File: config.mk
export PLATFORM = asap7
export DESIGN_NAME = fetch_ctrl
export DESIGN_NICKNAME = d
export VERILOG_FILES = /design/src/rtl/fetch_ctrl_pkg.sv /design/src/rtl/fetch_ctrl.sv
export SDC_FILE = /design/constraint.sdc
export NUM_CORES = 1
export LEC_CHECK = 0
export ABC_CLOCK_PERIOD_IN_PS = 890
export BUFFER_PORTS_ARGS = -buffer_cell BUFx2_ASAP7_75t_R
export CORE_MARGIN = 1
export CORE_UTILIZATION = 54
export CORNER = TC
export CTS_BUF_LIST = BUFx4_ASAP7_75t_R
export CTS_CLUSTER_SIZE = 8
export DETAILED_ROUTE_END_ITERATION = 8
export PLACE_DENSITY = 0.9
export SYNTH_ARGS = -nofsm -noshare
export SYNTH_HDL_FRONTEND = slang
export SYNTH_SLANG_ARGS = --single-unit
export TNS_END_PERCENT = 30
File: constraint.sdc
# times in ps, capacitances in fF
create_clock -name clk -period 890 [get_ports clk]
set_clock_uncertainty 10 [all_clocks]
set_input_delay 178 -clock clk [delete_from_list [all_inputs] [get_ports clk]]
set_output_delay 178 -clock clk [all_outputs]
set_load 3 [all_outputs]
File: src/rtl/fetch_ctrl_pkg.sv
// Shared types and constants for the instruction fetch controller.
package fetch_ctrl_pkg;

  localparam int unsigned XLEN = 32;
  localparam logic [XLEN-1:0] RESET_PC_DEFAULT = 32'h0000_0000;

  typedef enum logic [1:0] {
    FETCH   = 2'd0,
    WAIT    = 2'd1,
    HOLD    = 2'd2,
    DISCARD = 2'd3
  } fetch_state_e;

endpackage

File: src/rtl/fetch_ctrl.sv
// Instruction fetch sequencer: owns the fetch PC, issues one-outstanding IMEM
// requests, applies redirects, drops stale responses and holds under decode stall.
module fetch_ctrl
  import fetch_ctrl_pkg::*;
#(
  parameter logic [XLEN-1:0] RESET_PC = RESET_PC_DEFAULT
) (
  input  logic            clk,
  input  logic            rst_n,
  input  logic            stall_f,
  input  logic            trap_redir,
  input  logic [XLEN-1:0] trap_addr,
  input  logic            mispredict,
  input  logic            cflow_taken,
  input  logic [XLEN-1:0] pc_jump,
  input  logic [XLEN-1:0] pc_return,
  input  logic            pred_taken,
  input  logic [XLEN-1:0] pc_pred,
  output logic            imem_req,
  output logic [XLEN-1:0] imem_addr,
  input  logic            imem_gnt,
  input  logic            imem_rvalid,
  input  logic [XLEN-1:0] imem_rdata,
  output logic            instr_valid_f,
  output logic [XLEN-1:0] instr_f,
  output logic [XLEN-1:0] pc_f,
  output logic [XLEN-1:0] pcplus4_f
);

  fetch_state_e    state_q, state_d;
  logic [XLEN-1:0] pc_q, pc_d;
  logic [XLEN-1:0] hold_q, hold_d;
  logic            redirect;
  logic [XLEN-1:0] redir_target;
  logic [XLEN-1:0] pc_seq;

  // Trap outranks a same-cycle mispredict.
  assign redirect     = trap_redir | mispredict;
  assign redir_target = trap_redir ? trap_addr : (cflow_taken ? pc_jump : pc_return);

  assign pcplus4_f = pc_q + XLEN'(4);
  assign pc_seq    = pred_taken ? pc_pred : pcplus4_f;
  assign imem_addr = pc_q;
  assign pc_f      = pc_q;

  always_ff @(posedge clk or negedge rst_n) begin
    if (!rst_n) begin
      state_q <= FETCH;
      pc_q    <= RESET_PC;
      hold_q  <= '0;
    end else begin
      state_q <= state_d;
      pc_q    <= pc_d;
      hold_q  <= hold_d;
    end
  end

  always_comb begin
    state_d       = state_q;
    pc_d          = pc_q;
    hold_d        = hold_q;
    imem_req      = 1'b0;
    instr_valid_f = 1'b0;
    instr_f       = '0;
    unique case (state_q)
      FETCH: begin
        if (redirect) begin
          pc_d = redir_target;
        end else begin
          // Request is suppressed while reset is asserted.
          imem_req = rst_n;
          if (imem_gnt) state_d = WAIT;
        end
      end
      WAIT: begin
        if (redirect) begin
          pc_d    = redir_target;
          state_d = imem_rvalid ? FETCH : DISCARD;
        end else if (imem_rvalid) begin
          if (stall_f) begin
            hold_d  = imem_rdata;
            state_d = HOLD;
          end else begin
            instr_valid_f = 1'b1;
            instr_f       = imem_rdata;
            pc_d          = pc_seq;
            state_d       = FETCH;
          end
        end
      end
      HOLD: begin
        if (redirect) begin
          pc_d    = redir_target;
          hold_d  = '0;
          state_d = FETCH;
        end else begin
          instr_valid_f = 1'b1;
          instr_f       = hold_q;
          if (!stall_f) begin
            pc_d    = pc_seq;
            state_d = FETCH;
          end
        end
      end
      DISCARD: begin
        // Response to the abandoned request is still in flight; swallow it.
        if (redirect) pc_d = redir_target;
        if (imem_rvalid) state_d = FETCH;
      end
      default: state_d = FETCH;
    endcase
  end

endmodule

---- Yosys cells after proc, flatten, opt, wreduce, memory -nomap -nowiden ----
Index checks and enable logic that the tools add are counted.
storage, ports and cells
  output and inout port bits .............. 130
  register bits after elaboration ......... 66
  logic and storage cells ................. 58
  input bits .............................. 169
cells by class
  eq/ne operators ......................... 12
  add/subtract/negate cells ............... 1
  reduce and logical (&&, ||, !) cells .... 6
  muxes and demuxes ....................... 35
  bitwise gates (word level) .............. 1
operators with widths
  cell                                                              count
  32-bit 2-to-1 mux                                                 15
  32-bit one-hot mux with 2 select lines                            2
  32-bit one-hot mux with 3 select lines                            1
  32-bit by 3-bit adder with 32-bit output (second input constant)  1
  2-bit 2-to-1 mux                                                  9
  2-bit != test (second input constant)                             6
  2-bit one-hot mux with 4 select lines                             1
  1-bit 2-to-1 mux                                                  6
  3-bit != test (second input constant)                             2
  5-bit AND reduction                                               1
  2-bit == test (second input constant)                             2
  4-bit AND reduction                                               1
  2-bit by 1-bit == test with 1-bit output (second input constant)  1
  2-bit logical NOT                                                 1
  2-bit by 1-bit != test with 1-bit output (second input constant)  1
  1-bit one-hot mux with 2 select lines                             1
  2-bit AND reduction                                               1
  2-bit nonzero test                                                1
  2-bit OR reduction                                                1
  1-bit bitwise OR                                                  1

---- Depth between registers and ports, before layout ----
Gate-level depths: netlist of the first run.
  depth in word-level cells ............... 6
  gate-level depth with buffers ........... 8
  mapped depth without buffers ............ 6

---- Worst setup path after synthesis of the first run ----
No wires, ideal clock.
  kind .................................... input port to output port
  from .................................... input port trap_redir
  to ...................................... output port instr_f[10]
  path slack .............................. 374.8 ps
  arrival ................................. 327.2 ps
  stages .................................. 4
  path buffers ............................ 1
  data required time ...................... 702.0 ps
  path through ............................ NOR2x1 > AND5x1 > BUFx2 > AO22x1
between the ends
  word-level cells in the longest chain between the ends .. 3
  elaborated cells on any way between the ends .. 4
  classes of those cells .................. 3 x mux; 1 x bitwise
ends and longest elaborated chain
  element                                     line                                text
  start: declaration                          fetch_ctrl.sv:11                    input logic trap_redir,
  1-bit bitwise OR (*)                        fetch_ctrl.sv:38                    assign redirect = trap_redir | mispredict;
  32-bit 2-to-1 mux (on tied branches)        fetch_ctrl.sv:92, fetch_ctrl.sv:76
  32-bit one-hot mux with 2 select lines (*)  fetch_ctrl.sv:65                    unique case (state_q)
  end: declaration                            fetch_ctrl.sv:25                    output logic [XLEN-1:0] instr_f,
Mark *: on every way between the ends. The rest lies on a longest branch, timed or not.

---- Worst setup path after layout of the first run ----
  from .................................... input port trap_redir
  to ...................................... output port instr_f[21]
The elaborated chain is that of the path after synthesis.

==> results.sh, run 1 <==
export IMPL_r2r_start="state_q[1]"
export IMPL_synth_cell_types=33
export IMPL_swShare_pct=41.4
export IMPL_synth_compound_area_share_pct=33.9
export IMPL_numCtsBuffers=9
export IMPL_crit_arrival_ps=496
export IMPL_clock_fmax_mhz=1460
export IMPL_status="complete, no violations"
export IMPL_seq_area_frac_synth_pct=31.3
export IMPL_power_density_nw_per_um2=2680
export IMPL_nNetsFinal=1129
export IMPL_core_um2=144
export IMPL_numPlacedInstances=1037
export IMPL_worst_ir_drop_vdd_uv=821
export IMPL_worstMarginPinSlew_ps=209
export IMPL_synthArstFlopShare_pct=100
export IMPL_grt_pass1_vias=7016
export IMPL_multiInputGateArea_um2=45.2
export IMPL_fillers=796
export IMPL_fp_row_count=44
export IMPL_p_leak_nw=74.9
export IMPL_dpl_hpwl_um=1850
export IMPL_cts_num_sinks=66
export IMPL_num_io_pins=299
export IMPL_critical_path_max_fanout=34
export IMPL_post_drt_wl_per_cell_um=2.17
export IMPL_regArea_um2=25.0
export IMPL_fin_ws_ps=206
export IMPL_grt_pass1_wl_um=3470
export IMPL_hold_path_class="reg2reg"
export IMPL_ant_nets=0
export IMPL_yosys_area_share_simple_pct=19.4
export IMPL_placed_area_um2=102
export IMPL_htreeDepth=3
export IMPL_critical_path_class="in2out"
export IMPL_drt_first_pass_iters=5
export IMPL_power_frac_comb_pct=47.1
export IMPL_p_sw_mw=0.114
export IMPL_ys_ff_latch=66
export IMPL_syn_area_per_cell_um2=0.121
export IMPL_min_delay_start="hold_q[20]"
export IMPL_cts_setup_buffers=0
export IMPL_cp_start_kind="input pin"
export IMPL_wl_um=2290
export IMPL_synth_most_common_cell="INVx1"
export IMPL_finalCriticalPeriod_ps=684
export IMPL_cts_resized_gates=0
export IMPL_initial_core_util_pct=55.7
export IMPL_slew_headroom_pct=34.7
export IMPL_cts_buffer_depth=2
export IMPL_post_place_ws_ps=211
export IMPL_grt_max_degree=68
export IMPL_synth_cell_area_um2=80.0
export IMPL_port_buffers=298
export IMPL_tns_ps=0
export IMPL_sequentialPowerShare_pct=31.8
export IMPL_finalInstanceArea_um2=103
export IMPL_clk_latency_ps=64
export IMPL_synthAdderAreaFrac_pct=0
export IMPL_yosysTopAreaCell="DFFASRHQNx1"
export IMPL_syn_inst=662
export IMPL_routed_via_density=7.23
export IMPL_clk_pin_slew_ps=23
export IMPL_grt_use_total_pct=13.7
export IMPL_final_util_pct=71.7
export IMPL_synthDominantCellAreaShare_pct=31.3
export IMPL_stdcell_count=1053
export IMPL_ys_flop_type="DFFASRHQNx1"
export IMPL_synth_warnings=1
export IMPL_yosys_top_cells_count="INVx1, AO21x1, BUFx2"
export IMPL_cts_root_buf="BUFx4"
export IMPL_vias=7615
export IMPL_end_kind="output port"
export IMPL_num_antenna_cells=0
export IMPL_die_y_um=14.2
export IMPL_p_int_mw=0.162
export IMPL_area_growth_syn_to_layout_pct=28.8
export IMPL_finalHoldViolCount=0
export IMPL_cts_tree="done"
export IMPL_grt_overflow=0
export IMPL_die_area_um2=201
export IMPL_drtIter0Drc=174
export IMPL_synth_top_cells_by_area="DFFASRHQNx1, AO22x1, AO21x1"
export IMPL_drive_gt1_share_pct=49.2
export IMPL_hold_buffers=0
export IMPL_gp_congestion=0.578
export IMPL_setup_violations=0
export IMPL_drv_cap=0
export IMPL_synth_comb_area_leader="compound AO/OA/AOI/OAI gates"
export IMPL_rsz0062_at_grt="false"
export IMPL_die_x_um=14.2
export IMPL_required_ps=702
export IMPL_synthXorXnorAreaFrac_pct=3.23
export IMPL_p_clk_share_pct=21.1
export IMPL_period_share_pct=76.8
export IMPL_maxSlewViolCount=0
export IMPL_critPathLaunch="trap_redir"
export IMPL_drc=0
[logic make-up (layout without fill, tap and decap cells)]
logic type	count (synthesis)	in the layout
buffers and inverters	166	404
DFF	66	66
AOI/OAI and AO/OA	240	240
and+or+nand+nor	173	173
other	1	66
xor gates and xnor gates	16	16
[sequential cells by signal, summed over array words and instances (netlist names)]
signal     count
state_q        2
imem_addr     32
hold_q        32
[per-stage QoR]
step           power [mW]  hold slack, ps
2_1_floorplan       0.180            50.7
3_3_place_gp        0.218            54.9
3_5_place_dp        0.219            57.3
4_1_cts             0.275            57.1
5_1_grt             0.285            58.9
6_report            0.276            57.0
[worst max-delay path, cell delays in order]
cell	delay, ps
BUFx2	48
NOR2x1	62
AND5x1	117
AO22x1	52
BUFx2	25
[layout by cell type (no fill, tap or decap), types with 19 or more instances in the layout]
cell / Yosys / layout
OA21x2: 22 / 22
AO22x1: 71 / 71
DFFASRHQNx1: 66 / 66
BUFx2: 77 / 298
AO21x1: 77 / 77
AND3x1: 19 / 19
INVx1: 87 / 87
OR2x2: 24 / 24
AND2x2: 60 / 60
TIEHIx1: 1 / 66
OA211x2: 26 / 26
OR3x1: 23 / 23
[metal layers]
| metal | GRT usage [%] | routed length [um] | up-vias |
|---|---|---|---|
| M1 | - | - | 2809 |
| M2 | 30.1 | 695 | 3848 |
| M3 | 24.8 | 1010 | 757 |
| M4 | 6.65 | 408 | 195 |
| M5 | 5.99 | 175 | 4 |
| M6 | 0 | 2 | 2 |
| M7 | 0 | 0 | - |
[final timing paths]
kind,slack (ps),cells after the start,end
min in group asynchronous,148,2,hold_q[26]
max reg2reg,457,6,imem_addr[8]
max,206,5,instr_f[21]
min reg2reg,57,2,hold_q[20]
max in group asynchronous,671,2,state_q[1]
min,57,2,hold_q[20]
[power by group through the flow]
stage,sequential [mW],combinational (mW),clock [mW]
6_report,0.0876,0.130,0.0582
4_1_cts,0.0874,0.130,0.0580
3_5_place_dp,0.0893,0.130,0
2_1_floorplan,0.0870,0.0930,0
5_1_grt,0.0883,0.135,0.0612
3_3_place_gp,0.0889,0.129,0
[final cells by class]
type	instances	share of cell area [%]
repair buffers	301	21.3
tie cells	66	2.80
clock buffers	10	0.991
inverters	87	3.69
clock inverters	6	0.495
flip-flops and latches	66	24.3
multi-input cells	429	43.9
well taps	88	2.49
No activity file was read; power rests on OpenSTA's default activity.
==> run 2: changes to the inputs <==
- ABC_AREA: unset -> 1
- ABC_CLOCK_PERIOD_IN_PS: 890 -> 640
- CORE_UTILIZATION: 54 -> 52
- PLACE_DENSITY: 0.9 -> 0.85
- clock period: 890 -> 640 ps (I/O delays scaled with it)
==> run 2 against run 1 <==
Sequential share of layout area is 2.7 points lower. Area after synthesis rose by 16%. Flip-flop and latch count unchanged. Sequential power rose by 150%. Global-route usage fell by 1.3 points. Die area up 17%. Final cell count up 11%. Via count grew 6.0%. Register-to-register slack worse by 240 ps. Hold slack worse by 2.0 ps. Worst setup slack worse by 94 ps. Count of clock-buffer cells in the layout is 1 lower. Critical endpoint is now instr_f[13]. Largest cell class unchanged. Largest power group unchanged.
==> results.sh, run 2 <==
export IMPL_status="complete, no violations"
export IMPL_reg2regPathDepth=8
export IMPL_worstMarginPinSlew_ps=220
export IMPL_worst_ir_drop_vdd_uv=1420
export IMPL_die_y_um=15.4
export IMPL_grt_use_total_pct=12.4
export IMPL_cpMaxStageDelayCell="DFFASRHQNx1"
export IMPL_critical_path_max_fanout=65
export IMPL_min_to="imem_addr[4]"
export IMPL_gp_congestion=0.609
export IMPL_dpl_hpwl_um=1960
export IMPL_finalHoldViolCount=0
export IMPL_fp_row_count=49
export IMPL_num_io_pins=299
export IMPL_finalInstanceArea_um2=116
export IMPL_finalCriticalPeriod_ps=528
export IMPL_post_drt_wl_per_cell_um=2.07
export IMPL_synth_warnings=1
export IMPL_cts_setup_buffers=0
export IMPL_drive_gt1_share_pct=45.6
export IMPL_yosys_top_cells_count="OA21x2, NAND2x1, INVx1"
export IMPL_yosysTopAreaCell="DFFASRHQNx1"
export IMPL_tns_ps=0
export IMPL_min_delay_start="imem_addr[4]"
export IMPL_r2r_slack_ps=221
export IMPL_ys_ff_latch=66
export IMPL_cts_tree="done"
export IMPL_seq_area_frac_synth_pct=26.9
export IMPL_slowest_delay_ps=87
export IMPL_die_area_um2=236
export IMPL_cts_resized_gates=0
export IMPL_drv_cap=0
export IMPL_area_growth_syn_to_layout_pct=24.6
export IMPL_cp_start_kind="flop"
export IMPL_num_antenna_cells=0
export IMPL_die_x_um=15.4
export IMPL_clk_latency_ps=63
export IMPL_grt_pass1_wl_um=3740
export IMPL_grt_max_degree=67
export IMPL_initial_core_util_pct=52.8
export IMPL_synth_most_common_cell="OA21x2"
export IMPL_ys_flop_type="DFFASRHQNx1"
export IMPL_critical_path_class="reg2out"
export IMPL_layout_commonest_cell="BUFx2"
export IMPL_hold_buffers=0
export IMPL_rsz0062_at_grt="false"
export IMPL_required_ps=502
export IMPL_maxSlewViolCount=0
export IMPL_synthArstFlopShare_pct=100
export IMPL_post_place_ws_ps=131
export IMPL_port_buffers=298
export IMPL_drt_first_pass_iters=4
export IMPL_p_leak_nw=84.2
export IMPL_syn_inst=771
export IMPL_period_share_pct=82.5
export IMPL_cts_root_buf="BUFx4"
export IMPL_drtIter0Drc=203
export IMPL_synth_cell_area_um2=92.8
export IMPL_routed_via_density=6.88
export IMPL_cts_num_sinks=66
export IMPL_wl_um=2430
export IMPL_end_kind="output port"
export IMPL_final_cell_mix="BUFx2, OA21x2, NAND2x1, INVx1"
export IMPL_grt_overflow=0
export IMPL_grt_pass1_vias=7513
export IMPL_ant_nets=0
export IMPL_cts_buffer_depth=2
export IMPL_htreeDepth=3
export IMPL_synthDominantCellAreaShare_pct=26.9
export IMPL_r2r_start="state_q[1]"
export IMPL_synth_cell_types=30
export IMPL_placed_area_um2=114
export IMPL_fin_ws_ps=112
export IMPL_whs_path_depth=1
export IMPL_numCtsBuffers=9
export IMPL_core_um2=176
export IMPL_slew_headroom_pct=31.2
export IMPL_vias=8074
export IMPL_crit_arrival_ps=390
export IMPL_power_density_nw_per_um2=5280
export IMPL_crit_chain="INVx1, NAND2x1, BUFx3, NOR2x1, BUFx6f, AO22x1, BUFx2"
export IMPL_drc=0
export IMPL_clk_pin_slew_ps=24
export IMPL_synth_top_cells_by_area="DFFASRHQNx1, OA21x2, AO22x1"
export IMPL_nNetsFinal=1239
export IMPL_syn_area_per_cell_um2=0.120
export IMPL_hold_path_class="reg2reg"
export IMPL_setup_violations=0
export IMPL_reg2reg_to="hold_q[30]"
export IMPL_clock_fmax_mhz=1890
[run 2: changes by cell type after synthesis, moves of 12 or more]
cell / delta
OA211x2: -17
OA21x2: +79
OR4x1: -14
AND2x2: -39
AO21x1: -30
NAND2x1: +68
OR3x1: -20
OAI21x1: +44
XOR2x2: +18
AND3x1: -12
OR2x2: -23
NOR2x1: +49
XNOR2x2: -13
AOI21x1: +19
[run 2: worst max path at each step]
stage / startpoint / to / slack (ps) / cells past startpoint
global route: state_q[1] / instr_f[13] / 95 / 7
CTS: state_q[1] / instr_f[13] / 121 / 7
detailed placement: trap_redir / instr_valid_f / 131 / 7
global placement: trap_redir / instr_valid_f / 140 / 7
finish: state_q[1] / instr_f[13] / 112 / 7
floorplan: trap_redir / instr_f[10] / 197 / 7
[run 2: area by class of cell]
class / count / area [um^2]
fill: 1003 / 60.1
multi-input combinational: 530 / 56.8
sequential: 66 / 25.0
timing repair buffer: 310 / 22.8
inverter: 87 / 3.85
tie: 66 / 2.89
tap: 98 / 2.86
clock buffer: 9 / 0.919
clock inverter: 7 / 0.554
[run 2: logic make-up (layout without fill, tap and decap cells)]
group	Yosys count	after routing	share of synthesized area, %
compound gates	320	320	38.7
xor+xnor	21	21	3.64
buf+inv	174	413	11.9
flops	66	66	26.9
other cells	1	66	0.0471
simple gates	189	189	18.8
[run 2: through the flow]
step	std cells	total power, mW	hold slack, ps	util, %
after floorplan	836	0.464	52.8	-
after global placement	1157	0.532	55.7	65.0
after detailed placement	1157	0.535	56.2	65.0
after CTS	1173	0.612	55.5	65.8
after global routing	1173	0.633	58.2	65.8
final	1173	0.611	55.0	65.8
[run 2: power breakdown]
part / total (mW) / internal (mW) / switching [mW]
clock network: 0.0783 / 0.0300 / 0.0483
registers: 0.215 / 0.175 / 0.0402
logic: 0.317 / 0.146 / 0.172
total: 0.611 / 0.350 / 0.260
[run 2: per-layer routing]
layer / global-route usage (%) / wire [um] / up-vias
M7: 0 / 0 / -
M1: - / - / 3097
M2: 26.5 / 779 / 4171
M6: 0 / 0 / 0
M3: 23.4 / 1090 / 676
M5: 3.86 / 125 / 0
M4: 7.36 / 435 / 130
[run 2: critical path, delay by kind of cell (launching register included)]
family                 cells  cell delay (ps)
and+or+nand+nor            2               48
DFF                        1               87
buffers and inverters      4              133
AOI/OAI and AO/OA          1               39
==> run 3: changes to the inputs <==
- ABC_CLOCK_PERIOD_IN_PS: 640 -> 430
- CORE_UTILIZATION: 52 -> 47
- PLACE_DENSITY: 0.85 -> 0.81
- clock period: 640 -> 430 ps (I/O delays scaled with it)
==> run 3 against run 2 <==
Sequential power increased by 47%. Critical path depth unchanged. Sequential share of layout area fell by 0.32 points. Final area rose by 1.5%. Largest cell class unchanged. Highest routed layer unchanged.
==> results.sh, run 3 (synthesis gave the netlist of run 2 again) <==
export IMPL_grt_pass1_wl_um=3910
export IMPL_r2r_start="state_q[1]"
export IMPL_crit_chain="NOR2x1, NAND2x2, NOR2x2, NAND2x1, NOR2x1, XOR2x2, BUFx2"
export IMPL_dpl_hpwl_um=2040
export IMPL_worstMarginPinSlew_ps=203
export IMPL_critical_path_max_fanout=5
export IMPL_slew_headroom_pct=36.5
export IMPL_initial_core_util_pct=48.2
export IMPL_routed_via_density=6.83
export IMPL_die_area_um2=258
export IMPL_drt_first_pass_iters=3
export IMPL_num_antenna_cells=0
export IMPL_status="complete, no violations"
export IMPL_crit_arrival_ps=328
export IMPL_grt_max_degree=67
export IMPL_gp_congestion=0.617
export IMPL_hold_path_class="in2reg"
export IMPL_drive_gt1_share_pct=46.4
export IMPL_cts_num_sinks=66
export IMPL_critPathLaunch="imem_addr[8]"
export IMPL_finalCriticalPeriod_ps=424
export IMPL_core_um2=193
export IMPL_cp_start_kind="flop"
export IMPL_timing_critical_path_to="pcplus4_f[29]"
export IMPL_grt_use_total_pct=11.7
export IMPL_period_share_pct=98.7
export IMPL_setup_violations=0
export IMPL_num_io_pins=299
export IMPL_numPlacedInstances=1166
export IMPL_cts_buffer_depth=2
export IMPL_die_y_um=16.1
export IMPL_vias=8137
export IMPL_required_ps=334
export IMPL_cts_root_buf="BUFx4"
export IMPL_wl_um=2520
export IMPL_grt_pass1_vias=7730
export IMPL_clk_pin_slew_ps=25
export IMPL_cts_tree="done"
export IMPL_reg2reg_to="hold_q[15]"
export IMPL_drc=0
export IMPL_path_delay_family="simple AND/OR/NAND/NOR gates"
export IMPL_port_buffers=298
export IMPL_finalHoldViolCount=0
export IMPL_p_leak_nw=87.0
export IMPL_area_growth_syn_to_layout_pct=26.5
export IMPL_die_x_um=16.1
export IMPL_power_density_nw_per_um2=7860
export IMPL_clk_latency_ps=65
export IMPL_grt_overflow=0
export IMPL_drv_cap=0
export IMPL_multiInputGateArea_um2=56.8
export IMPL_ant_nets=0
export IMPL_slowest_delay_ps=78
export IMPL_layout_commonest_cell="BUFx2"
export IMPL_htreeDepth=3
export IMPL_nNetsFinal=1254
export IMPL_critPathMostFrequentCell="NOR2x1"
export IMPL_regArea_um2=25.0
export IMPL_r2r_slack_ps=75
export IMPL_fp_row_count=51
export IMPL_path_buf_inv=1
export IMPL_rsz0062_at_grt="true"
export IMPL_end_kind="output port"
export IMPL_fillers=1053
export IMPL_final_cell_mix="BUFx2, OA21x2, NAND2x1, INVx1"
export IMPL_crit_cells=7
export IMPL_critical_path_class="reg2out"
export IMPL_cpMaxStageDelayCell="DFFASRHQNx1"
export IMPL_reg2regPathDepth=8
export IMPL_stdcell_count=1192
export IMPL_final_util_pct=61.0
export IMPL_worst_ir_drop_vdd_uv=2370
export IMPL_maxSlewViolCount=0
export IMPL_post_drt_wl_per_cell_um=2.12
export IMPL_numCtsBuffers=9
export IMPL_clock_fmax_mhz=2360
export IMPL_drtIter0Drc=148
## run 3: how the worst min path moves through the flow
stage                       from            to  slack, ps  cells past startpoint
floorplan           imem_addr[4]  imem_addr[4]         53                      1
global placement    imem_addr[4]  imem_addr[4]         55                      1
detailed placement  imem_addr[4]  imem_addr[4]         55                      1
CTS                     imem_gnt    state_q[0]         28                      2
global route            imem_gnt    state_q[0]         26                      2
finish                  imem_gnt    state_q[0]         30                      2
## run 3: layer usage
metal  GRT usage [%]  part of all wire, %  wire (um)
M6                 0                    0          0
M4              6.29                   16        401
M5              4.30                  5.2        130
M7                 0                    0          0
M3              21.9                   45       1140
M2              25.0                   34        857
## run 3: what timing repair did
action,in CTS,in global routing
endpoints found under the setup margin,8,40
gates resized for setup,0,4
hold buffers,0,0
hold endpoints to repair,0,0
setup buffers,5,5
pin swaps,0,1
## run 3: area by class of cell
cell class / count / share of cell area [%]
Multi-Input combinational cell: 530 / 48.4
Sequential cell: 66 / 21.3
Timing Repair Buffer: 325 / 20.8
Inverter: 87 / 3.29
Tap cell: 102 / 2.53
Tie cell: 66 / 2.46
Clock buffer: 9 / 0.782
Clock inverter: 7 / 0.459
## run 3: report_power, final
part / switching (mW) / total [mW] / internal, mW / leakage [nW]
Sequential: 0.0560 / 0.316 / 0.260 / 12.0
Combinational: 0.265 / 0.489 / 0.224 / 73.3
Clock: 0.0733 / 0.118 / 0.0445 / 1.66
## run 3: stage by stage
stage / setup TNS (ps) / area [um^2] / worst slack, ps / hold WS [ps] / total power [mW]
final: 0 / 117 / 5.68 / 29.5 / 0.923
after global routing: -18.8 / 117 / -4.53 / 26.5 / 0.956
after CTS: 0 / 117 / 1.72 / 28.4 / 0.919
after detailed placement: 0 / 115 / 43.5 / 55.0 / 0.800
after global placement: 0 / 115 / 49.1 / 54.7 / 0.795
after floorplan: 0 / 95.7 / 70.7 / 52.8 / 0.691
